--- src/rtl/mem_dma.sv ---
// mem_dma: single-channel memory DMA initiator for a word memory with
// combinational read and clocked write.
//   mode=0 copies len words from src to dst in ascending order (one READ
//   cycle followed by one WRITE cycle per word); mode=1 fills len words at
//   dst with pattern (one WRITE cycle per word). Pointers wrap modulo
//   2^ADDR_W.
// Ports:
//   clk, rst_n            clock, asynchronous active-low reset
//   start, mode           transfer request (sampled only in IDLE), copy/fill
//   src, dst, len         base addresses and word count, latched on start
//   pattern               fill value, latched on start
//   abort                 early termination (READ: no write; WRITE: finish it)
//   busy, done            busy in READ/WRITE, one-cycle done pulse
//   words_done            words written in the current or last transfer
//   mem_we, mem_addr,
//   mem_wdata, mem_rdata  memory port
module mem_dma #(
  parameter int DATA_W = 16,
  parameter int ADDR_W = 16,
  parameter int LEN_W  = 16
) (
  input  logic              clk,
  input  logic              rst_n,
  input  logic              start,
  input  logic              mode,
  input  logic [ADDR_W-1:0] src,
  input  logic [ADDR_W-1:0] dst,
  input  logic [LEN_W-1:0]  len,
  input  logic [DATA_W-1:0] pattern,
  input  logic              abort,
  output logic              busy,
  output logic              done,
  output logic [LEN_W-1:0]  words_done,
  output logic              mem_we,
  output logic [ADDR_W-1:0] mem_addr,
  output logic [DATA_W-1:0] mem_wdata,
  input  logic [DATA_W-1:0] mem_rdata
);

  typedef enum logic [1:0] {
    S_IDLE,
    S_READ,
    S_WRITE,
    S_DONE
  } state_e;

  state_e            state_q, state_d;
  logic [ADDR_W-1:0] src_ptr_q, src_ptr_d;
  logic [ADDR_W-1:0] dst_ptr_q, dst_ptr_d;
  logic [LEN_W-1:0]  cnt_q, cnt_d;
  logic [LEN_W-1:0]  words_done_q, words_done_d;
  logic [DATA_W-1:0] data_q, data_d;
  logic [DATA_W-1:0] pattern_q, pattern_d;
  logic              mode_q, mode_d;

  always_ff @(posedge clk or negedge rst_n) begin
    if (!rst_n) begin
      state_q      <= S_IDLE;
      src_ptr_q    <= '0;
      dst_ptr_q    <= '0;
      cnt_q        <= '0;
      words_done_q <= '0;
      data_q       <= '0;
      pattern_q    <= '0;
      mode_q       <= 1'b0;
    end else begin
      state_q      <= state_d;
      src_ptr_q    <= src_ptr_d;
      dst_ptr_q    <= dst_ptr_d;
      cnt_q        <= cnt_d;
      words_done_q <= words_done_d;
      data_q       <= data_d;
      pattern_q    <= pattern_d;
      mode_q       <= mode_d;
    end
  end

  always_comb begin
    state_d      = state_q;
    src_ptr_d    = src_ptr_q;
    dst_ptr_d    = dst_ptr_q;
    cnt_d        = cnt_q;
    words_done_d = words_done_q;
    data_d       = data_q;
    pattern_d    = pattern_q;
    mode_d       = mode_q;

    case (state_q)
      S_IDLE: begin
        // start has priority over abort; a zero-length request still
        // produces a done pulse and reports zero words.
        if (start) begin
          words_done_d = '0;
          if (len != '0) begin
            src_ptr_d = src;
            dst_ptr_d = dst;
            cnt_d     = len;
            mode_d    = mode;
            pattern_d = pattern;
            state_d   = mode ? S_WRITE : S_READ;
          end else begin
            state_d = S_DONE;
          end
        end
      end
      S_READ: begin
        data_d  = mem_rdata;
        state_d = abort ? S_DONE : S_WRITE;
      end
      S_WRITE: begin
        // The write in this cycle always commits, even when aborting.
        src_ptr_d    = src_ptr_q + ADDR_W'(1);
        dst_ptr_d    = dst_ptr_q + ADDR_W'(1);
        words_done_d = words_done_q + LEN_W'(1);
        cnt_d        = cnt_q - LEN_W'(1);
        if (abort || (cnt_q == LEN_W'(1))) begin
          state_d = S_DONE;
        end else if (mode_q) begin
          state_d = S_WRITE;
        end else begin
          state_d = S_READ;
        end
      end
      S_DONE: begin
        state_d = S_IDLE;
      end
      default: begin
        state_d = S_IDLE;
      end
    endcase
  end

  // All outputs decode the registered state and latched operands only.
  always_comb begin
    busy      = (state_q == S_READ) || (state_q == S_WRITE);
    done      = (state_q == S_DONE);
    mem_we    = (state_q == S_WRITE);
    mem_addr  = '0;
    mem_wdata = '0;
    if (state_q == S_READ) begin
      mem_addr = src_ptr_q;
    end else if (state_q == S_WRITE) begin
      mem_addr  = dst_ptr_q;
      mem_wdata = mode_q ? pattern_q : data_q;
    end
  end

  assign words_done = words_done_q;

endmodule
--- config.mk ---
export PLATFORM = asap7
export DESIGN_NAME = mem_dma
export DESIGN_NICKNAME = d
export VERILOG_FILES = /design/src/rtl/mem_dma.sv
export SDC_FILE = /design/constraint.sdc
export NUM_CORES = 1
export LEC_CHECK = 0
export ABC_CLOCK_PERIOD_IN_PS = 1140
export BUFFER_PORTS_ARGS = -buffer_cell BUFx2_ASAP7_75t_R
export CORE_ASPECT_RATIO = 0.9
export CORE_MARGIN = 1
export CORE_UTILIZATION = 30
export CORNER = WC
export DETAILED_ROUTE_END_ITERATION = 16
export PLACE_DENSITY = 0.48
export RECOVER_POWER = 100
export SLEW_MARGIN = 10
export SYNTH_ARGS = -nofsm -noshare
export SYNTH_HDL_FRONTEND = slang
export SYNTH_SLANG_ARGS = --single-unit
--- constraint.sdc ---
# times in ps, capacitances in fF
create_clock -name clk -period 1140 [get_ports clk]
set_input_delay 228 -clock clk [delete_from_list [all_inputs] [get_ports clk]]
set_output_delay 228 -clock clk [all_outputs]
set_load 2 [all_outputs]
# == After elaboration in Yosys (flattened, before gate mapping) ==
# Index checks and enable logic that the tools add are counted.
# totals
reg_bits,99
wordCells,49
output_inout_bits,51
input_bits,85
# op_classes
eq_ne,6
n_addsub,4
reduce_logical,8
n_mux,23
# op_table
cell,n
$mux 16,12
$pmux 16 s2,4
$add 16x1->16 const B,3
$eq 16x1->1 const B,1
$reduce_bool 16->1,1
$sub 16x1->16 const B,1
$mux 2,5
$pmux 2 s4,1
$reduce_and 3->1,2
$eq 2x2->1 const B,2
$ne 2x2->1 const B,2
$eq 2x1->1 const B,1
$logic_not 2->1,1
$logic_or 1x1->1,2
$reduce_and 2->1,1
$reduce_bool 2->1,1
$mux 1,1

# == Depth between registers and ports, before layout ==
# Gate-level depths: netlist of run 1.
# depth
ltp_word,4
mapped_depth,8
depth_no_buf,6

# == Worst setup path before layout of run 1 ==
# OpenSTA, ideal clock, no wires.
# synth_timing
path_type,register -> output
start,register state_q[0]
end,output port mem_addr[10]
path_stages_with_launch,8
t_arrival_ps,430.8
required_ps,912.0
slack_ps,481.2
n_path_buf,5
path_cell_list,DFFASRHQNx1 -> BUFx2 -> NAND2x1 -> BUFx2 -> BUFx2 -> BUFx3 -> BUFx2 -> OAI22x1
# synth_between
elab_chain_cells,3
elab_cells_between_ends,4
cone_classes,eq/ne (2); mux (2)
# synth_rtl
item,line_no,text
"start, declared",47,"state_e state_q, state_d;"
"start signal, assigned",67,state_q <= state_d;
$eq 2x2->1,142,end else if (state_q == S_WRITE) begin
$mux 16,142,
$mux 16 (*),140,if (state_q == S_READ) begin
"end, declared",35,"output logic [ADDR_W-1:0] mem_addr,"
# Every way passes the cells marked *; elsewhere a longest branch is shown, timed or not.

# == Worst setup path in the final report of run 1 ==
# layout_timing
start,register state_q[1]
end,output port mem_addr[13]
# The elaborated chain is that of the path after synthesis.

==> metrics, run 1 <==
post-synthesis compound-gate area fraction about a quarter; Synth cell types 35; synthesis-to-finish area growth 16.8%; antenna cells 0; Max IR drop VDD approximately 1.0 mV; Hold Worst Slack 88.7 ps; Post-CTS Setup Bufs 0; Critical Path Source Type register; drt first pass iters 6; die footprint 364 µm²; Max FO, Critical Path 55; combinational power share 51.2%; Worst slew margin -36.9%; Pint 251 µW; Sum Neg Setup Slack 0 ps; cell area after synthesis 87.5 µm²; # setup viols final 0; Cell Pwr Density 4340 nW/µm²; Leakage 0.923 µW; failing checks slew limit; Chip Height around 18 µm; clock network fraction of total power between 10% and 20%; I/O Pins between 100 and 150; via count 6919; Port Buffers 135; Clk pin slew, worst setup/hold paths about 51 ps; # resized after CTS 0; final hold violation count 0; skew final 9.43 ps; most frequent cells in the layout 144 x BUFx2, 99 x DFFASRHQNx1, 99 x TIEHIx1; post-synthesis adder-cell area fraction 0%; Sink Count 99; Hold Crit Class reg2reg; M2 usage a little under a fifth; CTS Root Cell BUFx4; Placer Congestion around 0.54; core box area roughly 290 µm²; gr usage total about 7.6%; share of layout cells above drive strength 1 27.8%; nets 914; Wirelength per Cell ~2.4 µm; clock latency on the worst-skew pair 101 ps; dominant combinational cell family by area after synthesis compound AO/OA/AOI/OAI gates; M3 Resource Use GR 14.1%; Slew Viols, Final 194; sequential element share of the synthesized area 42.9%; Worst Path Arrival 734 ps; number of max-cap violations 0; kind of critical path reg2out; initial DRC count approximately 220; post-synth top area cell DFFASRHQNx1; synthesized area per cell around 0.13 µm²; H-tree depth 3; worst reg2reg setup slack approximately 420 ps; final period utilization 84.4%; Yosys warnings 1; Core Rows 59; XOR/XNOR Fraction of Synth Area 0.183%; Num CTS Buffers 9; clock buffer depth 2; first-pass GRT wire length about 3500 µm; Post-Synthesis Cells ~650; M4 usage ~2.1%; Overflow after GRT 0; Worst-Margin Slew about 440 ps; vias in the first global route 6398; Worst Path Required about 910 ps; Fmax achieved 1040 MHz; gr busiest metal M2; sequential fraction of design power 37.8%; top-area cell type share of the netlist area 42.9%; Post-DP HPWL 1610 µm; Vias/cell 7.27; simple-gate share of the synthesized area 20.9%; Synth area leaders DFFASRHQNx1 43%, AO21x1 6.6%, BUFx2 5.9%; Critical Path End Type output pin; commonest non-fill, non-tap cell in the layout BUFx2; post-route ant nets 0; fin crit period a little under 1000 ps; Hold Buf Count CTS 0; Routed WL 2290 µm; CTS tree done; Net Sw Frac 43.2%; Die Span X 20.0 µm; RSZ-0062 raised after global routing no; status finished, violations left; Yosys reg bits 99; Initial Utilization 30.7%; fillers ~1500; largest net degree at the start of global routing 56; drt drc 0; Psw 192 µW
==> flip-flops by register name, summed over array words and instances, names as in the netlist <==
register    count
mode_q          1
cnt_q          16
words_done     16
state_q         2
dst_ptr_q      16
pattern_q      16
src_ptr_q      16
data_q         16
==> through the flow <==
| step | util, % | total power, µW | std cells | worst slack [ps] | cell area [µm²] |
|---|---|---|---|---|---|
| CTS | 35.8 | 446 | 952 | 261 | 102 |
| global route | 35.8 | 464 | 952 | 139 | 102 |
| detailed placement | 35.1 | 398 | 936 | 346 | 100 |
| finish | 35.8 | 444 | 952 | 178 | 102 |
| global placement | 35.1 | 398 | 936 | 347 | 100 |
| floorplan | - | 365 | 750 | 481 | 91.8 |
==> cell usage after synthesis <==
master and count:
OA222x2 1, OR3x1 26, AOI211x1 1, NAND2x2 1, OR2x2 11, OA211x2 29, NOR3x1 1, AO221x1 7
OAI21x1 10, AO22x1 11, AOI21x1 11, TIEHIx1 1, BUFx6f 1, AOI221x1 2, OR4x1 20, AO33x2 1
OA22x2 1, AND5x1 5, NAND3x1 4, BUFx2 71, AO32x1 21, NAND2x1 28, AOI22x1 6, AND2x2 13
XNOR2x2 1, AND3x1 37, OAI22x1 16, NOR2x1 33, OA21x2 14, OR5x1 10, DFFASRHQNx1 99, INVx1 83
BUFx3 4, AND4x1 6, AO21x1 66
==> metal layers <==
metal / routed length, µm / part of all wire (%)
M2: 980 / 43
M3: 1030 / 45
M4: 183 / 8.0
M5: 98 / 4.3
M6: 0 / 0
M7: 0 / 0
==> final cells by class <==
class	instances	area [µm²]	share of cell area, %
Tie cell	99	4.33	4.24
Sequential cell	99	37.5	36.7
Multi-Input combinational cell	393	40.6	39.7
Timing Repair Buffer	144	10.5	10.3
Clock buffer	10	1.09	1.07
Clock inverter	6	1.06	1.04
Inverter	83	3.66	3.58
Tap cell	118	3.44	3.37
==> kinds of logic after synthesis <==
kind of cell / Yosys count
other cells: 1
flops: 99
xor+xnor: 1
compound gates: 197
buf+inv: 159
simple gates: 195
==> worst max-delay path, stage by stage, from the launching register on <==
cell and delay [ps]:
DFFASRHQNx1 89, BUFx2 84, INVx1 74, NAND2x1 52, BUFx2 175, OAI22x1 61, BUFx2 54
==> final timing paths <==
check | to | from | cells after the start
max in group asynchronous | cnt_q[10] | rst_n | 2
setup reg to reg | pattern_q[9] | state_q[1] | 6
hold / removal | cnt_q[12] | cnt_q[12] | 1
min in group asynchronous | dst_ptr_q[2] | rst_n | 1
setup / recovery | mem_addr[13] | state_q[1] | 6
hold reg to reg | cnt_q[12] | cnt_q[12] | 1
==> power by group through the flow <==
stage	registers (µW)	clock network [µW]	logic, µW
2_1_floorplan	157	0	208
3_3_place_gp	171	0	228
3_5_place_dp	170	0	228
4_1_cts	168	49.9	228
5_1_grt	171	51.8	241
6_report	168	48.6	228
Power figures use the tool's default switching activity.
==> run 2, diff against run 1 <==
- ABC_CLOCK_PERIOD_IN_PS: 1140 -> 910
- clock period: 1140 -> 910 ps (I/O delays scaled with it)
==> run 2 against run 1 <==
The run still ends with slew limit unresolved. Sequential power up 26%. Final area is 0.30% higher. Cell count did not move. Utilization is 0.11 points higher. Register-to-register slack got worse by 140 ps. Clock power increased by 31%. Critical path depth down 2. Critical endpoint is now mem_addr[3].
==> metrics, run 2 (same netlist as run 1, synthesis figures left out) <==
status finished, violations left; failing checks slew limit; via count 6970 (+0.74%); Placer Congestion 0.534 (-1.3%); Max FO, Critical Path 55 (unchanged); most frequent cells in the layout 144 x BUFx2, 99 x DFFASRHQNx1, 99 x TIEHIx1; Overflow after GRT 0 (unchanged); drt first pass iters 4 (-2); Clk pin slew, worst setup/hold paths 53 ps (+2 ps); Sum Neg Setup Slack 0 ps (unchanged); Worst Hold Depth 1 (unchanged); RSZ-0062 raised after global routing no; gr usage total 7.50% (-0.14 points); WL M4 192 µm (+4.9%); Post-CTS Setup Bufs 0 (unchanged); fin crit period about 820 ps; Vias/cell 7.32 (+0.74%); # resized after CTS 0 (unchanged); routed wl M3 1030 µm (unchanged); Critical Path Source Type register; kind of critical path reg2out; cell count along the critical path 4 (-2); nets 914 (unchanged); fin cells 952 (unchanged); Sink Count 99 (unchanged); final hold violation count 0 (unchanged); commonest non-fill, non-tap cell in the layout BUFx2; vias in the first global route 6335 (-0.98%); CTS tree done; Hold Crit Class reg2reg; Hold Worst Slack 91.5 ps (+2.79 ps); placed insts 936 (unchanged); share of layout cells above drive strength 1 27.8% (unchanged); Hold Buf Count CTS 0 (unchanged); WL M2 967 µm (-1.3%); skew final 10.2 ps (+0.728 ps); # setup viols final 0 (unchanged); largest net degree at the start of global routing 58 (+3.6%); synthesis-to-finish area growth 17.1%; CTS Root Cell BUFx4; most used cell, CP BUFx2; core box area 286 µm² (unchanged); Post-DP HPWL 1600 µm (-0.47%); Cell Pwr Density 5460 nW/µm² (+26%); Routed WL 2280 µm (-0.57%); first-pass GRT wire length 3420 µm (-2.4%); Max IR drop VDD 2.32 mV (+120%); Leakage 0.925 µW (+0.31%); Buf+Inv Stages, Crit Path 2 (-2); Crit-path slowest cell BUFx2; number of max-cap violations 0 (unchanged); Fmax achieved around 1200 MHz; Num CTS Buffers 9 (unchanged); H-tree depth 3 (unchanged); Initial Utilization 30.7% (unchanged); Critical Path End Type output pin; Psw 243 µW (+26%); Net Sw Frac 43.4% (+0.11 points); total power 560 µW (+26%); Wirelength per Cell 2.39 µm (-0.57%); Slew Viols, Final 150 (-23%); Worst slew margin -39.2% (-2.3 points); CP top delay family buffers and inverters; antenna cells 0 (unchanged); Port Buffers 135 (unchanged); die footprint 364 µm² (unchanged); Worst Path Required 728 ps (-184 ps); depth of the most critical reg-to-reg path 5 (-1); Die Span X 20.0 µm (unchanged); initial DRC count 163 (-25%); Worst-Margin Slew 445 ps (+7.21 ps); post-route ant nets 0 (unchanged); final period utilization between 80% and 90%; drt drc 0 (unchanged); clock buffer depth 2 (unchanged); combinational power share 50.9% (-0.3 points); Pint 316 µW (+26%); sequential fraction of design power 37.7% (about the same); clock latency on the worst-skew pair 102 ps (+2 ps); Worst Path Arrival 635 ps (-99 ps); Chip Height 18.2 µm (unchanged); CP max stage delay 184 ps (+9 ps); clock network fraction of total power 11.4% (+0.5 points); critical path cell sequence NAND2x1, BUFx2, OAI22x1, BUFx2; Core Util, Final 35.9% (+0.11 points); I/O Pins 136 (unchanged); Core Rows 59 (unchanged)
[run 2: area by class of cell]
cell class | count | area (µm²)
repair buffers | 144 | 10.5
inverters | 83 | 3.66
clock inverters | 6 | 1.34
tie cells | 99 | 4.33
fillers | 1486 | 183
clock buffers | 10 | 1.12
flip-flops and latches | 99 | 37.5
multi-input cells | 393 | 40.6
well taps | 118 | 3.44
[run 2: power by group through the flow]
| stage | Combinational (µW) | Sequential (µW) | Clock [µW] |
|---|---|---|---|
| 6_report | 285 | 211 | 63.7 |
| 5_1_grt | 302 | 214 | 68.1 |
| 4_1_cts | 286 | 210 | 64.9 |
| 3_5_place_dp | 285 | 213 | 0 |
| 3_3_place_gp | 285 | 214 | 0 |
| 2_1_floorplan | 260 | 196 | 0 |
[run 2: worst reg2reg max path, stage delays in order, from the launching register on]
cell,delay [ps]
DFFASRHQNx1,154
NAND2x1,45
INVx3,108
AO21x1,157
BUFx2,90
AO32x1,45
[run 2: final timing paths]
path | from | endpoint | slack (ps)
min | cnt_q[12] | cnt_q[12] | 91
min reg2reg | cnt_q[12] | cnt_q[12] | 91
max in group asynchronous | rst_n | pattern_q[1] | 441
min in group asynchronous | rst_n | words_done[6] | 162
max | state_q[0] | mem_addr[3] | 93
max reg2reg | state_q[0] | cnt_q[10] | 281
[run 2: per-stage QoR]
| stage | worst slack (ps) | cell area [µm²] |
|---|---|---|
| 2_1_floorplan | 297 | 91.8 |
| 3_3_place_gp | 178 | 100 |
| 3_5_place_dp | 175 | 100 |
| 4_1_cts | 104 | 103 |
| 5_1_grt | 62.8 | 103 |
| 6_report | 92.9 | 103 |
[run 2: routing by layer]
metal	vias to the layer above	GRT usage, %	share of wire (%)
M6	0	0	0
M3	414	13.9	45
M4	81	2.47	8.4
M2	3929	18.4	42
M7	-	0	0
M1	2546	-	-
M5	0	2.01	3.9
==> run 3, diff against run 2 <==
- BUFFER_PORTS_ARGS: -buffer_cell BUFx2_ASAP7_75t_R -> not set
- DONT_BUFFER_PORTS: not set -> 1
- PLACE_DENSITY: 0.48 -> 0.44
==> run 3 against run 2 <==
The run still ends with slew limit unresolved. Register-to-register slack worse by 94 ps. Flip-flop and latch count is the same. Sequential share of layout area grew 3.9 points. Via count decreased by 7.0%. Routed wire length grew 1.4%. Die area stayed put. First-iteration DRC count grew 24%. Fmax grew 9.5%. Final area is 9.5% lower. Non-clock buffer count shrank 133. Global-route usage is essentially flat. Critical endpoint is now mem_we.
==> metrics, run 3 (same netlist as run 1, synthesis figures left out) <==
sequential fraction of design power 40.3% (+2.6 points); Routed WL 2310 µm (+1.4%); Post-DP Area 90.5 µm² (-9.7%); post-route ant nets 0 (unchanged); nets 781 (-15%); I/O Pins 136 (unchanged); Clk pin slew, worst setup/hold paths 55 ps (+2 ps); drt first pass iters 4 (unchanged); Core Rows 59 (unchanged); drt drc 0 (unchanged); Post-CTS Setup Bufs 0 (unchanged); Reg2Reg Launch Point state_q[1]; Overflow after GRT 0 (unchanged); final hold violation count 0 (unchanged); Max IR drop VDD 1.14 mV (-51%); final period utilization 82.0% (-7.8 points); Fmax achieved 1340 MHz (+9.5%); via count 6482 (-7.0%); fillers 1366 (-8.1%); number of max-cap violations 0 (unchanged); Placer Congestion 0.557 (+4.3%); Pint 289 µW (-8.5%); Die Span X 20.0 µm (unchanged); RSZ-0062 raised after global routing no; Leakage 0.762 µW (-18%); gr usage total 7.51% (+0.0097 points); CTS Root Cell BUFx4; vias in the first global route 5786 (-8.7%); H-tree depth 3 (unchanged); clock network fraction of total power 11.6% (+0.2 points); Max FO, Critical Path 36 (-35%); Initial Utilization 30.7% (unchanged); Slew Viols, Final 36 (-76%); Wirelength per Cell 2.82 µm (+18%); Hold Crit Class in2async; CTS tree done; initial DRC count 202 (+24%); largest net degree at the start of global routing 100 (+72%); synthesis-to-finish area growth 5.96%; status finished, violations left; kind of critical path reg2out; most frequent cells in the layout 99 x DFFASRHQNx1, 99 x TIEHIx1, 82 x INVx1; Worst Path Arrival 564 ps (-71 ps); # resized after CTS 0 (unchanged); Sum Neg Setup Slack 0 ps (unchanged); Net Sw Frac 44.7% (+1.4 points); footprint of the multi-input gates 40.6 µm² (unchanged); clock latency on the worst-skew pair 102 ps (about the same); Num CTS Buffers 9 (unchanged); Cell Pwr Density 5660 nW/µm² (+3.6%); Psw 235 µW (-3.3%); share of layout cells above drive strength 1 14.1% (-14 points); clock buffer depth 2 (unchanged); Port Buffers 0 (-100%); Worst slew margin -41.9% (-2.7 points); # setup viols final 0 (unchanged); Worst Path Required 728 ps (about the same); Chip Height 18.2 µm (unchanged); design area 92.8 µm² (-9.5%); Core Util, Final 32.5% (-3.4 points); antenna cells 0 (unchanged); Worst-Margin Slew 454 ps (+8.59 ps); Critical Path Source Type register; register area 37.5 µm² (unchanged); Vias/cell 7.91 (+8.1%); failing checks slew limit; Critical path origin state_q[1]; first-pass GRT wire length 3380 µm (-1.1%); Post-DP HPWL 1630 µm (+1.4%); core box area 286 µm² (unchanged); skew final 9.99 ps (-0.170 ps); combinational power share 48.1% (-2.8 points); fin crit period 746 ps (-70.9 ps); Hold Buf Count CTS 0 (unchanged); Critical Path End Type output pin; die footprint 364 µm² (unchanged); Sink Count 99 (unchanged)
==> run 3: power by group through the flow <==
stage | registers, µW | clock network (µW) | logic (µW)
finish | 212 | 60.9 | 252
global route | 216 | 65.5 | 268
CTS | 212 | 63.0 | 254
detailed placement | 214 | 0 | 254
global placement | 214 | 0 | 253
floorplan | 196 | 0 | 260
==> run 3: layout make-up <==
class / instances / share of cell area [%]
repair buffers: 11 / 0.912
clock buffers: 9 / 0.990
well taps: 118 / 3.71
inverters: 83 / 3.95
tie cells: 99 / 4.67
multi-input cells: 393 / 43.8
flip-flops and latches: 99 / 40.5
clock inverters: 7 / 1.54
==> run 3: worst max-delay path, stage by stage, from the launching register on <==
cell,delay [ps]
DFFASRHQNx1,151
INVx1,76
NAND2x1,36
INVx3,73
BUFx2,113
==> run 3: metal layers <==
| layer | up-vias | GRT usage (%) | wire length [µm] |
|---|---|---|---|
| M1 | 2280 | - | - |
| M2 | 3649 | 17.1 | 903 |
| M3 | 441 | 13.4 | 982 |
| M4 | 110 | 3.19 | 251 |
| M5 | 2 | 3.61 | 169 |
| M6 | 0 | 0 | 0 |
| M7 | - | 0 | 0 |
==> run 3: final timing paths <==
path                                endpoint  depth (start not counted)  slack, ps
max in group asynchronous          cnt_q[13]                          0        826
worst max register to register  pattern_q[1]                          5        187
worst max-delay path                  mem_we                          4        164
worst min-delay path            pattern_q[6]                          0         43
min in group clk                    cnt_q[8]                          2         71
worst min register to register     cnt_q[12]                          1         90
==> run 3: through the flow <==
stage	instances	hold WS (ps)	power (µW)	worst slack [ps]
2_1_floorplan	750	85.7	456	297
3_3_place_gp	803	93.0	468	212
3_5_place_dp	803	93.4	468	214
4_1_cts	819	36.9	529	154
5_1_grt	819	31.6	549	122
6_report	819	42.6	525	164
